==> config.mk <==
export PLATFORM = asap7
export DESIGN_NAME = dtw_word_assembler_flat
export DESIGN_NICKNAME = d
export VERILOG_FILES = /design/src/rtl/dtw_word_assembler_pkg.sv /design/src/rtl/dtw_word_assembler_if.sv /design/src/rtl/dtw_word_assembler_watchdog.sv /design/src/rtl/dtw_word_assembler.sv /design/src/flat_wrapper.sv
export SDC_FILE = /design/constraint.sdc
export NUM_CORES = 1
export LEC_CHECK = 0
export ABC_AREA = 1
export BUFFER_PORTS_ARGS = -buffer_cell BUFx2_ASAP7_75t_R
export CORE_ASPECT_RATIO = 1.5
export CORE_UTILIZATION = 45
export CORNER = TC
export DETAILED_ROUTE_END_ITERATION = 16
export GPL_TIMING_DRIVEN = 0
export PLACE_DENSITY = 0.7
export SYNTH_ARGS = -nofsm -noshare
export SYNTH_HDL_FRONTEND = slang
export SYNTH_SLANG_ARGS = --single-unit
==> constraint.sdc <==
# times in ps, capacitances in fF
create_clock -name i_WA_clk -period 332 [get_ports i_WA_clk]
set_clock_uncertainty 20 [all_clocks]
set_input_delay 0 -clock i_WA_clk [delete_from_list [all_inputs] [get_ports i_WA_clk]]
set_output_delay 0 -clock i_WA_clk [all_outputs]
set_load 2 [all_outputs]
==> src/rtl/dtw_word_assembler_pkg.sv <==
// Shared constants, state encoding and character classification for the DTW word assembler.
package wa_pkg;
   localparam int CHAR_W   = 8;
   localparam int CHAR_NUM = 15;
   localparam int WORD_W   = CHAR_NUM * CHAR_W;
   localparam int LEN_W    = $clog2(CHAR_NUM + 1);

   localparam logic [CHAR_W-1:0] CH_COMMIT = 8'h20;
   localparam logic [CHAR_W-1:0] CH_BKSP   = 8'h08;
   localparam logic [CHAR_W-1:0] CH_NULL   = 8'h00;

   typedef enum logic [1:0] {
      S_COLLECT = 2'd0,
      S_START   = 2'd1,
      S_WAIT    = 2'd2,
      S_OUT     = 2'd3
   } wa_state_e;

   // Anything that is not a control code is stored as a letter.
   function automatic logic is_letter(input logic [CHAR_W-1:0] c);
      return (c != CH_COMMIT) && (c != CH_BKSP) && (c != CH_NULL);
   endfunction
endpackage

==> src/rtl/dtw_word_assembler_if.sv <==
// Character input, DTW launch/result and corrected-word output bundle of the word assembler.
interface dtw_word_assembler_if;
   import wa_pkg::*;

   logic                 i_WA_char_valid;
   logic [CHAR_W-1:0]    i_WA_char;
   logic                 o_WA_char_ready;
   logic                 o_WA_dtw_start;
   logic [WORD_W-1:0]    o_WA_dtw_word;
   logic                 i_WA_dtw_finish;
   logic [WORD_W-1:0]    i_WA_dtw_word;
   logic                 o_WA_word_valid;
   logic [WORD_W-1:0]    o_WA_word;
   logic                 i_WA_word_ready;
   logic                 o_WA_timeout;
   logic                 o_WA_overflow;
   logic [LEN_W-1:0]     o_WA_len;

   modport slave (
      input  i_WA_char_valid, i_WA_char, i_WA_dtw_finish, i_WA_dtw_word, i_WA_word_ready,
      output o_WA_char_ready, o_WA_dtw_start, o_WA_dtw_word, o_WA_word_valid, o_WA_word,
             o_WA_timeout, o_WA_overflow, o_WA_len
   );

   modport master (
      output i_WA_char_valid, i_WA_char, i_WA_dtw_finish, i_WA_dtw_word, i_WA_word_ready,
      input  o_WA_char_ready, o_WA_dtw_start, o_WA_dtw_word, o_WA_word_valid, o_WA_word,
             o_WA_timeout, o_WA_overflow, o_WA_len
   );
endinterface

==> src/rtl/dtw_word_assembler_watchdog.sv <==
// Clear/enable counter that flags the last permitted wait cycle for the DTW finish pulse.
module wa_watchdog #(
   parameter int TIMEOUT_CYCLES = 2048
) (
   input  logic clk,
   input  logic rst_n,
   input  logic clr,
   input  logic en,
   output logic expire
);
   localparam int TMR_W = $clog2(TIMEOUT_CYCLES + 1);
   localparam logic [TMR_W-1:0] LAST = TMR_W'(TIMEOUT_CYCLES - 1);

   logic [TMR_W-1:0] cnt_q;
   logic [TMR_W-1:0] cnt_d;

   // Next count: clear wins, otherwise count while enabled and hold at the last cycle.
   always_comb begin
      cnt_d = cnt_q;
      if (clr) begin
         cnt_d = '0;
      end else if (en && (cnt_q != LAST)) begin
         cnt_d = cnt_q + TMR_W'(1);
      end else begin
         cnt_d = cnt_q;
      end
   end

   // Counter register.
   always_ff @(posedge clk) begin
      if (!rst_n) begin
         cnt_q <= '0;
      end else begin
         cnt_q <= cnt_d;
      end
   end

   assign expire = en && (cnt_q == LAST);
endmodule

==> src/rtl/dtw_word_assembler.sv <==
// Collects glove characters into a zero-padded word, hands it to DTW and returns the corrected word.
// Optional build macro WA_DEDUP_EN drops a letter equal to the previously stored one.
module dtw_word_assembler
   import wa_pkg::*;
#(
   parameter int TIMEOUT_CYCLES = 2048
) (
   input  logic                 i_WA_clk,
   input  logic                 i_WA_rst_n,
   dtw_word_assembler_if.slave  bus
);
   wa_state_e         state_q,    state_d;
   logic [WORD_W-1:0] buf_q,      buf_d;
   logic [LEN_W-1:0]  len_q,      len_d;
   logic [WORD_W-1:0] result_q,   result_d;
   logic              timeout_q,  timeout_d;
   logic              overflow_q, overflow_d;
   logic              wd_clr_s;
   logic              wd_en_s;
   logic              wd_expire_s;
   logic              is_dup_s;

   wa_watchdog #(.TIMEOUT_CYCLES(TIMEOUT_CYCLES)) u_watchdog (
      .clk    (i_WA_clk),
      .rst_n  (i_WA_rst_n),
      .clr    (wd_clr_s),
      .en     (wd_en_s),
      .expire (wd_expire_s)
   );

`ifdef WA_DEDUP_EN
   // A held gesture repeats the same letter; compare against the last stored slot.
   always_comb begin
      if (len_q != '0) begin
         is_dup_s = (buf_q[(int'(len_q) - 1) * CHAR_W +: CHAR_W] == bus.i_WA_char);
      end else begin
         is_dup_s = 1'b0;
      end
   end
`else
   assign is_dup_s = 1'b0;
`endif

   // Next-state, buffer editing and result capture.
   always_comb begin
      state_d    = state_q;
      buf_d      = buf_q;
      len_d      = len_q;
      result_d   = result_q;
      timeout_d  = timeout_q;
      overflow_d = 1'b0;
      wd_clr_s   = 1'b0;
      wd_en_s    = 1'b0;
      case (state_q)
         S_COLLECT: begin
            if (bus.i_WA_char_valid) begin
               if (is_letter(bus.i_WA_char)) begin
                  if (is_dup_s) begin
                     len_d = len_q;
                  end else if (len_q < LEN_W'(CHAR_NUM)) begin
                     buf_d[int'(len_q) * CHAR_W +: CHAR_W] = bus.i_WA_char;
                     len_d = len_q + LEN_W'(1);
                  end else begin
                     overflow_d = 1'b1;
                  end
               end else if (bus.i_WA_char == CH_BKSP) begin
                  if (len_q != '0) begin
                     buf_d[(int'(len_q) - 1) * CHAR_W +: CHAR_W] = CH_NULL;
                     len_d = len_q - LEN_W'(1);
                  end else begin
                     len_d = len_q;
                  end
               end else if (bus.i_WA_char == CH_COMMIT) begin
                  if (len_q != '0) begin
                     state_d = S_START;
                  end else begin
                     state_d = S_COLLECT;
                  end
               end else begin
                  state_d = S_COLLECT;
               end
            end else begin
               state_d = S_COLLECT;
            end
         end
         S_START: begin
            wd_clr_s = 1'b1;
            state_d  = S_WAIT;
         end
         S_WAIT: begin
            wd_en_s = 1'b1;
            // A finish arriving on the expiry cycle still delivers the DTW result.
            if (bus.i_WA_dtw_finish) begin
               result_d  = bus.i_WA_dtw_word;
               timeout_d = 1'b0;
               state_d   = S_OUT;
            end else if (wd_expire_s) begin
               result_d  = buf_q;
               timeout_d = 1'b1;
               state_d   = S_OUT;
            end else begin
               state_d = S_WAIT;
            end
         end
         S_OUT: begin
            if (bus.i_WA_word_ready) begin
               buf_d   = '0;
               len_d   = '0;
               state_d = S_COLLECT;
            end else begin
               state_d = S_OUT;
            end
         end
         default: begin
            state_d = S_COLLECT;
         end
      endcase
   end

   // State and datapath registers.
   always_ff @(posedge i_WA_clk) begin
      if (!i_WA_rst_n) begin
         state_q    <= S_COLLECT;
         buf_q      <= '0;
         len_q      <= '0;
         result_q   <= '0;
         timeout_q  <= 1'b0;
         overflow_q <= 1'b0;
      end else begin
         state_q    <= state_d;
         buf_q      <= buf_d;
         len_q      <= len_d;
         result_q   <= result_d;
         timeout_q  <= timeout_d;
         overflow_q <= overflow_d;
      end
   end

   assign bus.o_WA_char_ready = i_WA_rst_n && (state_q == S_COLLECT);
   assign bus.o_WA_dtw_start  = (state_q == S_START);
   assign bus.o_WA_dtw_word   = buf_q;
   assign bus.o_WA_word_valid = (state_q == S_OUT);
   assign bus.o_WA_word       = result_q;
   assign bus.o_WA_timeout    = timeout_q;
   assign bus.o_WA_overflow   = overflow_q;
   assign bus.o_WA_len        = len_q;
endmodule

==> src/flat_wrapper.sv <==
// flat-port wrapper written by rule: the top's interface ports become plain ports
module dtw_word_assembler_flat import wa_pkg::*;
#(
   parameter int TIMEOUT_CYCLES = 2048
)
  (i_WA_clk, i_WA_rst_n, bus_i_WA_char_valid, bus_i_WA_char, bus_i_WA_dtw_finish, bus_i_WA_dtw_word, bus_i_WA_word_ready, bus_o_WA_char_ready, bus_o_WA_dtw_start, bus_o_WA_dtw_word, bus_o_WA_word_valid, bus_o_WA_word, bus_o_WA_timeout, bus_o_WA_overflow, bus_o_WA_len);
  dtw_word_assembler_if bus_i ();
  input  logic i_WA_clk;
  input  logic i_WA_rst_n;
  input wire logic [$bits(bus_i.i_WA_char_valid)-1:0] bus_i_WA_char_valid;
  input wire logic [$bits(bus_i.i_WA_char)-1:0] bus_i_WA_char;
  input wire logic [$bits(bus_i.i_WA_dtw_finish)-1:0] bus_i_WA_dtw_finish;
  input wire logic [$bits(bus_i.i_WA_dtw_word)-1:0] bus_i_WA_dtw_word;
  input wire logic [$bits(bus_i.i_WA_word_ready)-1:0] bus_i_WA_word_ready;
  output wire logic [$bits(bus_i.o_WA_char_ready)-1:0] bus_o_WA_char_ready;
  output wire logic [$bits(bus_i.o_WA_dtw_start)-1:0] bus_o_WA_dtw_start;
  output wire logic [$bits(bus_i.o_WA_dtw_word)-1:0] bus_o_WA_dtw_word;
  output wire logic [$bits(bus_i.o_WA_word_valid)-1:0] bus_o_WA_word_valid;
  output wire logic [$bits(bus_i.o_WA_word)-1:0] bus_o_WA_word;
  output wire logic [$bits(bus_i.o_WA_timeout)-1:0] bus_o_WA_timeout;
  output wire logic [$bits(bus_i.o_WA_overflow)-1:0] bus_o_WA_overflow;
  output wire logic [$bits(bus_i.o_WA_len)-1:0] bus_o_WA_len;
  assign bus_i.i_WA_char_valid = bus_i_WA_char_valid;
  assign bus_i.i_WA_char = bus_i_WA_char;
  assign bus_i.i_WA_dtw_finish = bus_i_WA_dtw_finish;
  assign bus_i.i_WA_dtw_word = bus_i_WA_dtw_word;
  assign bus_i.i_WA_word_ready = bus_i_WA_word_ready;
  assign bus_o_WA_char_ready = bus_i.o_WA_char_ready;
  assign bus_o_WA_dtw_start = bus_i.o_WA_dtw_start;
  assign bus_o_WA_dtw_word = bus_i.o_WA_dtw_word;
  assign bus_o_WA_word_valid = bus_i.o_WA_word_valid;
  assign bus_o_WA_word = bus_i.o_WA_word;
  assign bus_o_WA_timeout = bus_i.o_WA_timeout;
  assign bus_o_WA_overflow = bus_i.o_WA_overflow;
  assign bus_o_WA_len = bus_i.o_WA_len;
  dtw_word_assembler #(.TIMEOUT_CYCLES(TIMEOUT_CYCLES)) u_core (.i_WA_clk(i_WA_clk), .i_WA_rst_n(i_WA_rst_n), .bus(bus_i));
endmodule
==> results of run 1 <==
layout by cell type (no fill, tap or decap), types with 3 or more instances in the layout:
| master | netlist | layout |
|---|---|---|
| NAND3x2 | 3 | 4 |
| AND2x4 | 0 | 6 |
| BUFx3 | 27 | 46 |
| INVx2 | 7 | 16 |
| NAND3x1 | 123 | 122 |
| INVx8 | 10 | 11 |
| BUFx4f | 9 | 11 |
| BUFx6f | 16 | 38 |
| NAND2x2 | 1 | 4 |
| AOI22x1 | 15 | 15 |
| XOR2x2 | 5 | 5 |
| NOR2x1 | 418 | 395 |
| OAI21x1 | 127 | 127 |
| BUFx12f | 2 | 46 |
| AND2x2 | 26 | 20 |
| BUFx16f | 0 | 12 |
| BUFx2 | 91 | 1029 |
| NOR2x2 | 8 | 31 |
| BUFx10 | 0 | 3 |
| OA21x2 | 6 | 6 |
| INVx3 | 5 | 7 |
| AND3x2 | 0 | 3 |
| AND3x1 | 120 | 114 |
| AND3x4 | 2 | 5 |
| NAND2x1 | 24 | 21 |
| INVx1 | 292 | 281 |
| DFFHQNx1 | 260 | 260 |
| AOI21x1 | 132 | 132 |
| INVx4 | 1 | 4 |
| BUFx8 | 0 | 3 |
| AO21x1 | 247 | 246 |
layer usage:
layer / track usage (%) / vias to the layer above
M2: 28.0 / 11300
M5: 2.94 / 4
M4: 3.16 / 228
M1: - / 8400
M7: 0.0899 / -
M6: 0 / 2
M3: 30.1 / 1273
what timing repair did:
action | 4_1_cts | 5_1_grt
resized for setup | 140 | 101
hold endpoints to repair | 210 | 56
pin swaps | 5 | 44
setup buffers | 25 | 20
hold buffers | 527 | 58
endpoints found under the setup margin | 246 | 239
cloned | 6 | 11
synth_stat cells:
master	n	area share, %
AOI211x1	2	0.15
OR3x1	2	0.074
INVx4	1	0.037
AO21x1	247	9.2
AO31x2	1	0.099
NAND2x2	1	0.062
BUFx2	91	2.8
BUFx12f	2	0.22
NOR3x2	1	0.12
BUFx6f	16	0.99
AND2x2	26	0.97
BUFx4f	9	0.45
NOR3x1	1	0.068
NAND3x2	3	0.37
INVx8	10	0.62
INVx1	292	5.4
DFFHQNx1	260	32
OR4x1	2	0.087
INVx2	7	0.17
AOI22x1	15	0.93
AND5x1	1	0.050
AND4x1	1	0.043
AOI21x1	132	6.6
BUFx3	27	1.0
NOR2x1	418	16
AND3x4	2	0.17
XOR2x2	5	0.34
NAND2x1	24	0.89
NAND3x1	123	8.4
INVx3	5	0.16
FAx1	1	0.087
NOR2x2	8	0.50
BUFx5	1	0.050
AND3x1	120	4.5
OAI21x1	127	6.3
OA21x2	6	0.26
through the flow:
| stage | power (mW) | cells | setup TNS, ps | hold slack (ps) | cell area (sq um) |
|---|---|---|---|---|---|
| floorplan | 1.17 | 1990 | -617 | -17.2 | 235 |
| global placement | 1.24 | 2572 | -12809 | 7.00 | 268 |
| detailed placement | 1.24 | 2572 | -13163 | 7.79 | 268 |
| CTS | 2.04 | 3156 | -16.6 | -16.9 | 322 |
| global route | 2.11 | 3245 | -828 | 0.384 | 335 |
| finish | 2.07 | 3245 | -6.76 | -0.916 | 335 |
worst min-delay path, cell delays in order:
cell and delay [ps]:
BUFx2 15, BUFx2 24, BUFx2 33, AND3x1 23, NAND3x1 18, AOI21x1 10
sequential cells by signal (all words and copies together), names as in the netlist:
name                      cells
u_core.bus.o_WA_word        120
u_core.bus.o_WA_timeout       1
u_core.bus.o_WA_dtw_word    120
u_core.bus.o_WA_len           4
u_core.state_q                2
u_core.u_watchdog.cnt_q      12
u_core.bus.o_WA_overflow      1
area by class of cell:
class | instances | area (sq um)
Inverter | 315 | 15.3
Multi-Input combinational cell | 1269 | 133
Buffer | 146 | 19.5
Timing Repair Buffer | 1023 | 78.4
Clock buffer | 20 | 5.50
Clock inverter | 6 | 0.802
Fill cell | 2336 | 183
Tap cell | 206 | 6.01
Sequential cell | 260 | 75.8
power by group through the flow:
stage	sequential [mW]	clock, mW	combinational, mW
5_1_grt	0.933	0.732	0.449
3_3_place_gp	0.969	0	0.267
2_1_floorplan	0.969	0	0.201
6_report	0.934	0.708	0.434
3_5_place_dp	0.969	0	0.268
4_1_cts	0.936	0.707	0.395
path summary, 6_finish.rpt:
check / start / end / slack, ps / cells past startpoint
worst max-delay path: u_core.u_watchdog.cnt_q[0] / u_core.bus.o_WA_word[46] / -2 / 11
worst min register to register: u_core.u_watchdog.cnt_q[11] / u_core.u_watchdog.cnt_q[11] / 37 / 1
worst max register to register: u_core.u_watchdog.cnt_q[0] / u_core.bus.o_WA_word[46] / -2 / 11
worst min-delay path: bus_i_WA_char[7] / u_core.bus.o_WA_dtw_word[103] / -0.9 / 6
cell families after synthesis:
group / count (synthesis)
AND/OR/NAND/NOR: 733
AO/OA/AOI/OAI: 530
buffers and inverters: 461
flip-flops: 260
XOR/XNOR: 5
adder cells (fa/ha/maj): 1
==> results.json, run 1 <==
{
  "endpoint_kind": "flip-flop",
  "grt_overflow": 0,
  "holdWs_ps": -0.916,
  "nNetsFinal": 3164,
  "fp-row-count": 103,
  "synth_cell_type_count": 36,
  "track_usage_pct": 13.3,
  "violations": "hold timing, setup timing",
  "wl_m2_um": 2510,
  "layout_min_cycle_time_ps": 334,
  "grt_pass1_wl_um": 10500,
  "finalSetupViolCount": 6,
  "start_util_pct": 45.3,
  "coreArea_sq_um": 518,
  "finalCritPeriodShare_pct": 101,
  "synth_nets": 2124,
  "first_global_vias": 19900,
  "cp_max_fo": 10,
  "io_pins": 382,
  "switchingPower_uw": 578,
  "routed.top_layer": "M7",
  "firstDrtPassIters": 4,
  "io_buffer_count": 376,
  "synthCells": 1990,
  "drtIter0Drc": 256,
  "cp_num_buf_inv": 4,
  "power_density_nw_per_um2": 6200,
  "clk_pin_slew_ps": 24,
  "fin_ws_ps": -2.18,
  "status": "finished with violations",
  "clock.fmax_mhz": 2990,
  "tightest_slew_ps": 141,
  "synth-xor-area-share_pct": 0.341,
  "synth_compound_area_share_pct": 23.5,
  "diodes": 0,
  "die-area_sq_um": 619,
  "yosys_warnings": 1,
  "wl_um": 7210,
  "hold_path_class": "in -> reg",
  "critPathLaunchType": "flip-flop",
  "cpLargestDelayFamily": "simple AND/OR/NAND/NOR gates",
  "cts.htree.levels": 1,
  "avgSynthCellArea_sq_um": 0.118,
  "grt_max_degree": 27,
  "hold_violations": 1,
  "swShare_pct": 27.9,
  "drc": 0,
  "wire_per_inst_um": 2.22,
  "ys_seq_elements": 260,
  "synth-simple-area-share_pct": 31.8,
  "ys_seq_area_share_pct": 32.3,
  "cts.sinks": 260,
  "vias_per_cell": 6.55,
  "die_h_um": 30.0,
  "irDropWorstVdd_uv": 3600,
  "synth_area_sq_um": 235,
  "numCtsBuffers": 15,
  "m3_length_um": 3790,
  "pwr-share-comb_pct": 20.9,
  "p_int_mw": 1.50,
  "syn_to_final_growth_pct": 42.5,
  "slew_headroom_pct": 56.0,
  "vias": 21200,
  "path_cells": "NOR2x2 > AND3x4 > AND3x4 > NAND2x2 > INVx2 > OAI21x1 > BUFx6f > BUFx12f > BUFx12f > AO21x1 > NOR2x1",
  "maxSlewViolCount": 0,
  "ant_nets": 0,
  "p_leak_nw": 348,
  "maxCapViolCount": 0,
  "drive_above_1_share_pct": 43.3,
  "synth_fa_ha_area_share_pct": 0.0869,
  "cts_tree": "done",
  "gp_congestion": 0.565,
  "worst-setup-path-type": "reg -> reg",
  "rsz0062_at_grt": "true",
  "fin_util_pct": 64.6,
  "cpPeakStageDelay_ps": 63,
  "dp_slack_ps": -75.9,
  "root_buffer": "BUFx8",
  "clock_path_buffers": 3,
  "synth_comb_area_leader": "simple AND/OR/NAND/NOR gates",
  "critPathRequiredTime_ps": 383,
  "clock_power_share_pct": 34.1,
  "cp.arrival_ps": 385,
  "dr_wl_m4_um": 669,
  "die-width_um": 20.7,
  "power_frac_seq_pct": 45.0,
  "cpMaxStageDelayCell": "DFFHQNx1",
  "clk_latency_ps": 89,
  "dp_hpwl_um": 4800
}
Note: power is estimated with default switching activity, not from simulation.
==> run 2, diff against run 1 <==
--- a/config.mk
+++ b/config.mk
@@ -6,7 +6,7 @@
 export NUM_CORES = 1
 export LEC_CHECK = 0
 export ABC_AREA = 1
-export BUFFER_PORTS_ARGS = -buffer_cell BUFx2_ASAP7_75t_R
+export BUFFER_PORTS_ARGS = -buffer_cell BUFx4_ASAP7_75t_R
 export CORE_ASPECT_RATIO = 1.5
 export CORE_UTILIZATION = 45
 export CORNER = TC
==> constraint.sdc (replaced) <==
# times in ps, capacitances in fF
create_clock -name i_WA_clk -period 332 [get_ports i_WA_clk]
set_clock_uncertainty 20 [all_clocks]
set_input_delay 66.4 -clock i_WA_clk [delete_from_list [all_inputs] [get_ports i_WA_clk]]
set_output_delay 66.4 -clock i_WA_clk [all_outputs]
set_load 2 [all_outputs]
==> results.json, run 2 (synthesis results as in run 1) <==
{
  "die-area_sq_um": 619,
  "vias_per_cell": 6.77,
  "min_delay_path_depth": 4,
  "final_common_cell": "NOR2x1",
  "io_buffer_count": 376,
  "diodes": 0,
  "layout_min_cycle_time_ps": 350,
  "cts_tree": "done",
  "dp_hpwl_um": 4870,
  "clock_path_buffers": 3,
  "critPathRequiredTime_ps": 379,
  "drive_above_1_share_pct": 30.6,
  "worstHoldStart": "bus_i_WA_dtw_word[92]",
  "root_buffer": "BUFx8",
  "nFillCells": 2755,
  "drc": 0,
  "holdPathEnd": "u_core.bus.o_WA_word[92]",
  "clock.fmax_mhz": 2850,
  "drtIter0Drc": 326,
  "cpPeakStageDelay_ps": 51,
  "clk_latency_ps": 85,
  "cts.htree.levels": 1,
  "endpoint_kind": "flip-flop",
  "ant_nets": 0,
  "grt_max_degree": 25,
  "fp-row-count": 103,
  "io_pins": 382,
  "rsz0062_at_grt": "true",
  "critPathLaunchType": "flip-flop",
  "cp.arrival_ps": 397,
  "maxCapViolCount": 0,
  "tightest_slew_ps": 124,
  "violations": "setup timing",
  "p_int_mw": 1.38,
  "irDropWorstVdd_uv": 4230,
  "rrSetupSlack_ps": -18,
  "syn_to_final_growth_pct": 31.2,
  "maxSlewViolCount": 0,
  "placedInstanceArea_sq_um": 281,
  "coreArea_sq_um": 518,
  "worst-setup-path-type": "reg -> reg",
  "gp_congestion": 0.591,
  "vias": 18200,
  "wl_um": 6470,
  "grt_pass1_wl_um": 9320,
  "fin_area_sq_um": 308,
  "fin_cells": 2687,
  "clk_pin_slew_ps": 19,
  "grt_overflow": 0,
  "switchingPower_uw": 527,
  "dp_cells": 2572,
  "nNetsFinal": 2609,
  "hold_path_class": "in -> reg",
  "finalCritPeriodShare_pct": 106,
  "p_leak_nw": 355,
  "rr_startpoint": "u_core.bus.o_WA_len[0]",
  "pwr-share-comb_pct": 17.1,
  "cts.sinks": 260,
  "numCtsBuffers": 15,
  "r2r_end": "u_core.bus.o_WA_dtw_word[83]",
  "first_global_vias": 17000,
  "hold_violations": 0,
  "power_frac_seq_pct": 48.9,
  "final_cell_mix": "NOR2x1, BUFx4, INVx1",
  "firstDrtPassIters": 4,
  "clock_power_share_pct": 34.0,
  "die_h_um": 30.0,
  "slew_headroom_pct": 61.3,
  "power_density_nw_per_um2": 6200,
  "fin_ws_ps": -18.3,
  "cpMaxStageDelayCell": "DFFHQNx1",
  "status": "finished with violations",
  "ff2ff_path_depth": 12,
  "track_usage_pct": 11.8,
  "cp_max_fo": 7,
  "start_util_pct": 45.3,
  "path_cells": "BUFx3 > NAND2x2 > OA21x2 > AND2x4 > INVx2 > AOI21x1 > OAI21x1 > BUFx10 > BUFx12f > BUFx12f > OAI21x1 > AOI21x1",
  "wire_per_inst_um": 2.41,
  "die-width_um": 20.7,
  "swShare_pct": 27.6,
  "finalSetupViolCount": 137,
  "power.total_mw": 1.91
}
[run 2: cell types whose count changed in the layout (fill, tap and decap cells not counted), moves of 5 or more]
cell	before	now
BUFx6f	38	47
BUFx4f	11	6
BUFx12f	46	64
BUFx2	1029	77
BUFx4	0	378
[run 2: power by group through the flow]
stage	registers, mW	logic (mW)	clock network, mW
2_1_floorplan	0.969	0.208	0
3_3_place_gp	0.969	0.291	0
3_5_place_dp	0.969	0.293	0
4_1_cts	0.937	0.311	0.655
5_1_grt	0.933	0.338	0.680
6_report	0.935	0.327	0.650
[run 2: layout make-up]
type	instances	area, sq um	area share (%)
buffer	142	19.0	6.16
clock buffer	20	5.04	1.64
clock inverter	3	0.292	0.0946
inverter	315	15.3	4.97
multi-input combinational	1269	134	43.3
sequential	260	75.8	24.6
tap	206	6.01	1.95
timing repair buffer	472	53.3	17.3
[run 2: worst max-delay path by stage]
stage,end,startpoint,depth (start not counted)
2_1_floorplan,u_core.bus.o_WA_word[55],u_core.u_watchdog.cnt_q[0],10
3_3_place_gp,u_core.bus.o_WA_word[105],u_core.u_watchdog.cnt_q[0],10
3_5_place_dp,u_core.bus.o_WA_word[116],u_core.u_watchdog.cnt_q[0],10
4_1_cts,u_core.bus.o_WA_dtw_word[108],u_core.bus.o_WA_len[3],10
5_1_grt,u_core.bus.o_WA_dtw_word[70],u_core.bus.o_WA_len[3],10
6_report,u_core.bus.o_WA_dtw_word[83],u_core.bus.o_WA_len[0],12
[run 2: critical path, delay by kind of cell (launching register included)]
kind	cells	cell delay [ps]
AND/OR/NAND/NOR	2	35
AO/OA/AOI/OAI	5	97
flip-flops	1	51
buffers and inverters	5	116
[run 2: metal layers]
metal,vias to the layer above,wire length [um],global-route usage (%)
M1,7287,-,-
M3,1000,3210,25.1
M5,0,220,2.52
M2,9687,2380,25.8
M7,-,0,0
M4,210,660,4.00
M6,0,0,0
[run 2: timing repair]
action | CTS | global route
hold buffers | 2 | 0
setup buffers | 29 | 29
gates cloned | 11 | 25
hold endpoints to repair | 5 | 0
gates resized for setup | 112 | 167
pin swaps | 56 | 62
setup endpoints to repair | 249 | 246
[run 2: through the flow]
step	setup WS (ps)	setup TNS [ps]	hold slack, ps	utilization [%]
after floorplan	-3.82	-426	32.1	-
after global placement	-76.8	-14541	33.3	54.2
after detailed placement	-75.5	-14732	34.7	54.2
after CTS	-8.46	-261	2.94	56.8
after global routing	-23.9	-2481	1.97	59.5
final	-18.3	-1131	8.24	59.5
==> run 3, diff against run 2 <==
--- a/config.mk
+++ b/config.mk
@@ -13,6 +13,9 @@
 export DETAILED_ROUTE_END_ITERATION = 16
 export GPL_TIMING_DRIVEN = 0
 export PLACE_DENSITY = 0.7
+export SLEW_MARGIN = 20
 export SYNTH_ARGS = -nofsm -noshare
 export SYNTH_HDL_FRONTEND = slang
+export SYNTH_HIERARCHICAL = 1
+export SYNTH_MINIMUM_KEEP_SIZE = 0
 export SYNTH_SLANG_ARGS = --single-unit
==> results.json, run 3 <==
{
  "status": "finished with violations",
  "violations": "setup timing",
  "drc": 0,
  "ff2ff_path_depth": 11,
  "path_cells": "NOR2x1 > NAND2x2 > NOR2x2 > NAND2x2 > NOR2x1 > OA21x2 > INVx4 > BUFx4f > BUFx12f > NAND2x2 > OA211x2",
  "cp_num_buf_inv": 3,
  "first_global_vias": 16300,
  "cts_tree": "done",
  "cpLargestDelayFamily": "simple AND/OR/NAND/NOR gates",
  "clk_pin_slew_ps": 20,
  "root_buffer": "BUFx8",
  "fin_cells": 2568,
  "final_cell_mix": "BUFx4, INVx1, DFFHQNx1",
  "dp_hpwl_um": 5010,
  "finalCritPeriodShare_pct": 103,
  "ys_seq_area_share_pct": 33.8,
  "m3_length_um": 3350,
  "synth_cell_type_count": 30,
  "cpMaxStageDelayCell": "DFFHQNx1",
  "power_density_nw_per_um2": 6560,
  "dp_cells": 2452,
  "diodes": 0,
  "fp-row-count": 100,
  "finalSetupViolCount": 92,
  "rsz0062_at_grt": "true",
  "wl_um": 6560,
  "wl_m2_um": 2380,
  "hold_path_class": "in -> reg",
  "worst-setup-path-type": "reg -> reg",
  "critPathLaunchType": "flip-flop",
  "clock_path_buffers": 3,
  "clk_latency_ps": 87,
  "power.total_mw": 1.95,
  "p_leak_nw": 325,
  "grt_overflow": 0,
  "synth_top_area_share_pct": 33.8,
  "die-width_um": 20.2,
  "hold_violations": 0,
  "gp_congestion": 0.628,
  "maxCapViolCount": 0,
  "synth_top_area_cell": "DFFHQNx1",
  "syn_to_final_growth_pct": 32.9,
  "synthCells": 1872,
  "fin_ws_ps": -10.4,
  "cp.arrival_ps": 400,
  "avgSynthCellArea_sq_um": 0.120,
  "netlist_top_cells_count": "INVx1, DFFHQNx1, NOR2x1",
  "wire_per_inst_um": 2.56,
  "irDropWorstVdd_uv": 4380,
  "cp_common_cell": "NAND2x2",
  "cp.depth": 11,
  "maxSlewViolCount": 0,
  "start_util_pct": 45.8,
  "drtIter0Drc": 317,
  "cpPeakStageDelay_ps": 59,
  "io_buffer_count": 380,
  "cp_max_fo": 10,
  "ant_nets": 0,
  "endpoint_kind": "flip-flop",
  "track_usage_pct": 12.7,
  "grt_pass1_wl_um": 9380,
  "clock.fmax_mhz": 2920,
  "setup_tns_ps": -586,
  "synth_area_sq_um": 224,
  "async_flop_share_pct": 0,
  "drive_above_1_share_pct": 37.0,
  "critPathRequiredTime_ps": 390,
  "coreArea_sq_um": 490,
  "min_delay_path_depth": 3,
  "die_h_um": 29.3,
  "die-area_sq_um": 593,
  "nNetsFinal": 2493,
  "vias_per_cell": 6.97,
  "layout_min_cycle_time_ps": 342,
  "cts.sinks": 260,
  "numCtsBuffers": 15,
  "cts.htree.levels": 1,
  "synth_nets": 2006,
  "dr_wl_m4_um": 631,
  "slew_headroom_pct": 63.3,
  "yosys_warnings": 34,
  "io_pins": 382,
  "tightest_slew_ps": 118,
  "firstDrtPassIters": 4,
  "grt_max_degree": 26,
  "final_common_cell": "BUFx4",
  "yosys-top-cells-area": "DFFHQNx1, NOR2x1, NAND2x1, NAND3x1, AOI21x1",
  "ys_seq_elements": 260,
  "yosys.cell_count.top_type": "INVx1",
  "synth_top_flop_cell": "DFFHQNx1",
  "vias": 17900
}
==> run 3: cells by family after synthesis <==
group	Yosys count	synth area share, %
flops	260	33.8
fa+ha+maj	1	0.0911
xor+xnor	8	0.579
simple gates	634	28.8
compound gates	528	26.1
buf+inv	441	10.7
==> run 3: stage by stage <==
step | area (sq um) | utilization (%) | hold slack (ps) | setup WS, ps
after floorplan | 228 | - | 49.0 | -12.0
after global placement | 272 | 55.6 | 51.4 | -98.2
after detailed placement | 272 | 55.6 | 51.3 | -96.3
after CTS | 288 | 58.8 | 7.09 | -3.42
after global routing | 298 | 60.8 | 6.91 | -16.7
final | 298 | 60.8 | 11.4 | -10.4
==> run 3: layout make-up <==
cell class                      count  area [sq um]
Tap cell                          200          5.83
Clock buffer                       24          5.55
Multi-Input combinational cell   1171           130
Fill cell                        2634           192
Clock inverter                      2         0.554
Buffer                            130          16.3
Timing Repair Buffer              474          49.8
Inverter                          307          14.5
Sequential cell                   260          75.8
==> run 3: power by group <==
group,switching [mW],internal [mW]
registers,0.00302,0.931
clock network,0.339,0.351
logic,0.192,0.138
total,0.534,1.42
==> run 3: path summary, 6_finish.rpt <==
path | slack (ps) | endpoint | startpoint
worst min-delay path | 11 | u_core/bus.o_WA_overflow | bus_i_WA_char_valid
worst min register to register | 51 | u_core/bus.o_WA_dtw_word[61] | u_core/bus.o_WA_dtw_word[61]
worst max register to register | -10 | u_core/bus.o_WA_word[118] | u_core/u_watchdog/cnt_q[3]
worst max-delay path | -10 | u_core/bus.o_WA_word[118] | u_core/u_watchdog/cnt_q[3]
==> run 3: timing repair <==
item,in CTS,in global routing
resized for setup,111,136
setup buffers,45,28
hold endpoints to repair,3,0
cloned,4,15
setup endpoints to repair,246,243
hold buffers,2,0
pin swaps,15,21
==> run 3: worst register-to-register path, stage by stage, from the launching register on <==
cell and delay, ps:
DFFHQNx1 59, NOR2x1 26, NAND2x2 21, NOR2x2 16
NAND2x2 17, NOR2x1 13, OA21x2 31, INVx4 15
BUFx4f 33, BUFx12f 28, NAND2x2 21, OA211x2 35
==> run 3: layer usage <==
layer	up-vias	global-route usage [%]	part of all wire [%]
M7	-	0.131	0.11
M6	2	0	0
M5	2	2.60	3.0
M4	202	4.12	9.6
M3	1096	27.4	51
M2	9628	27.1	36
M1	6980	-	-
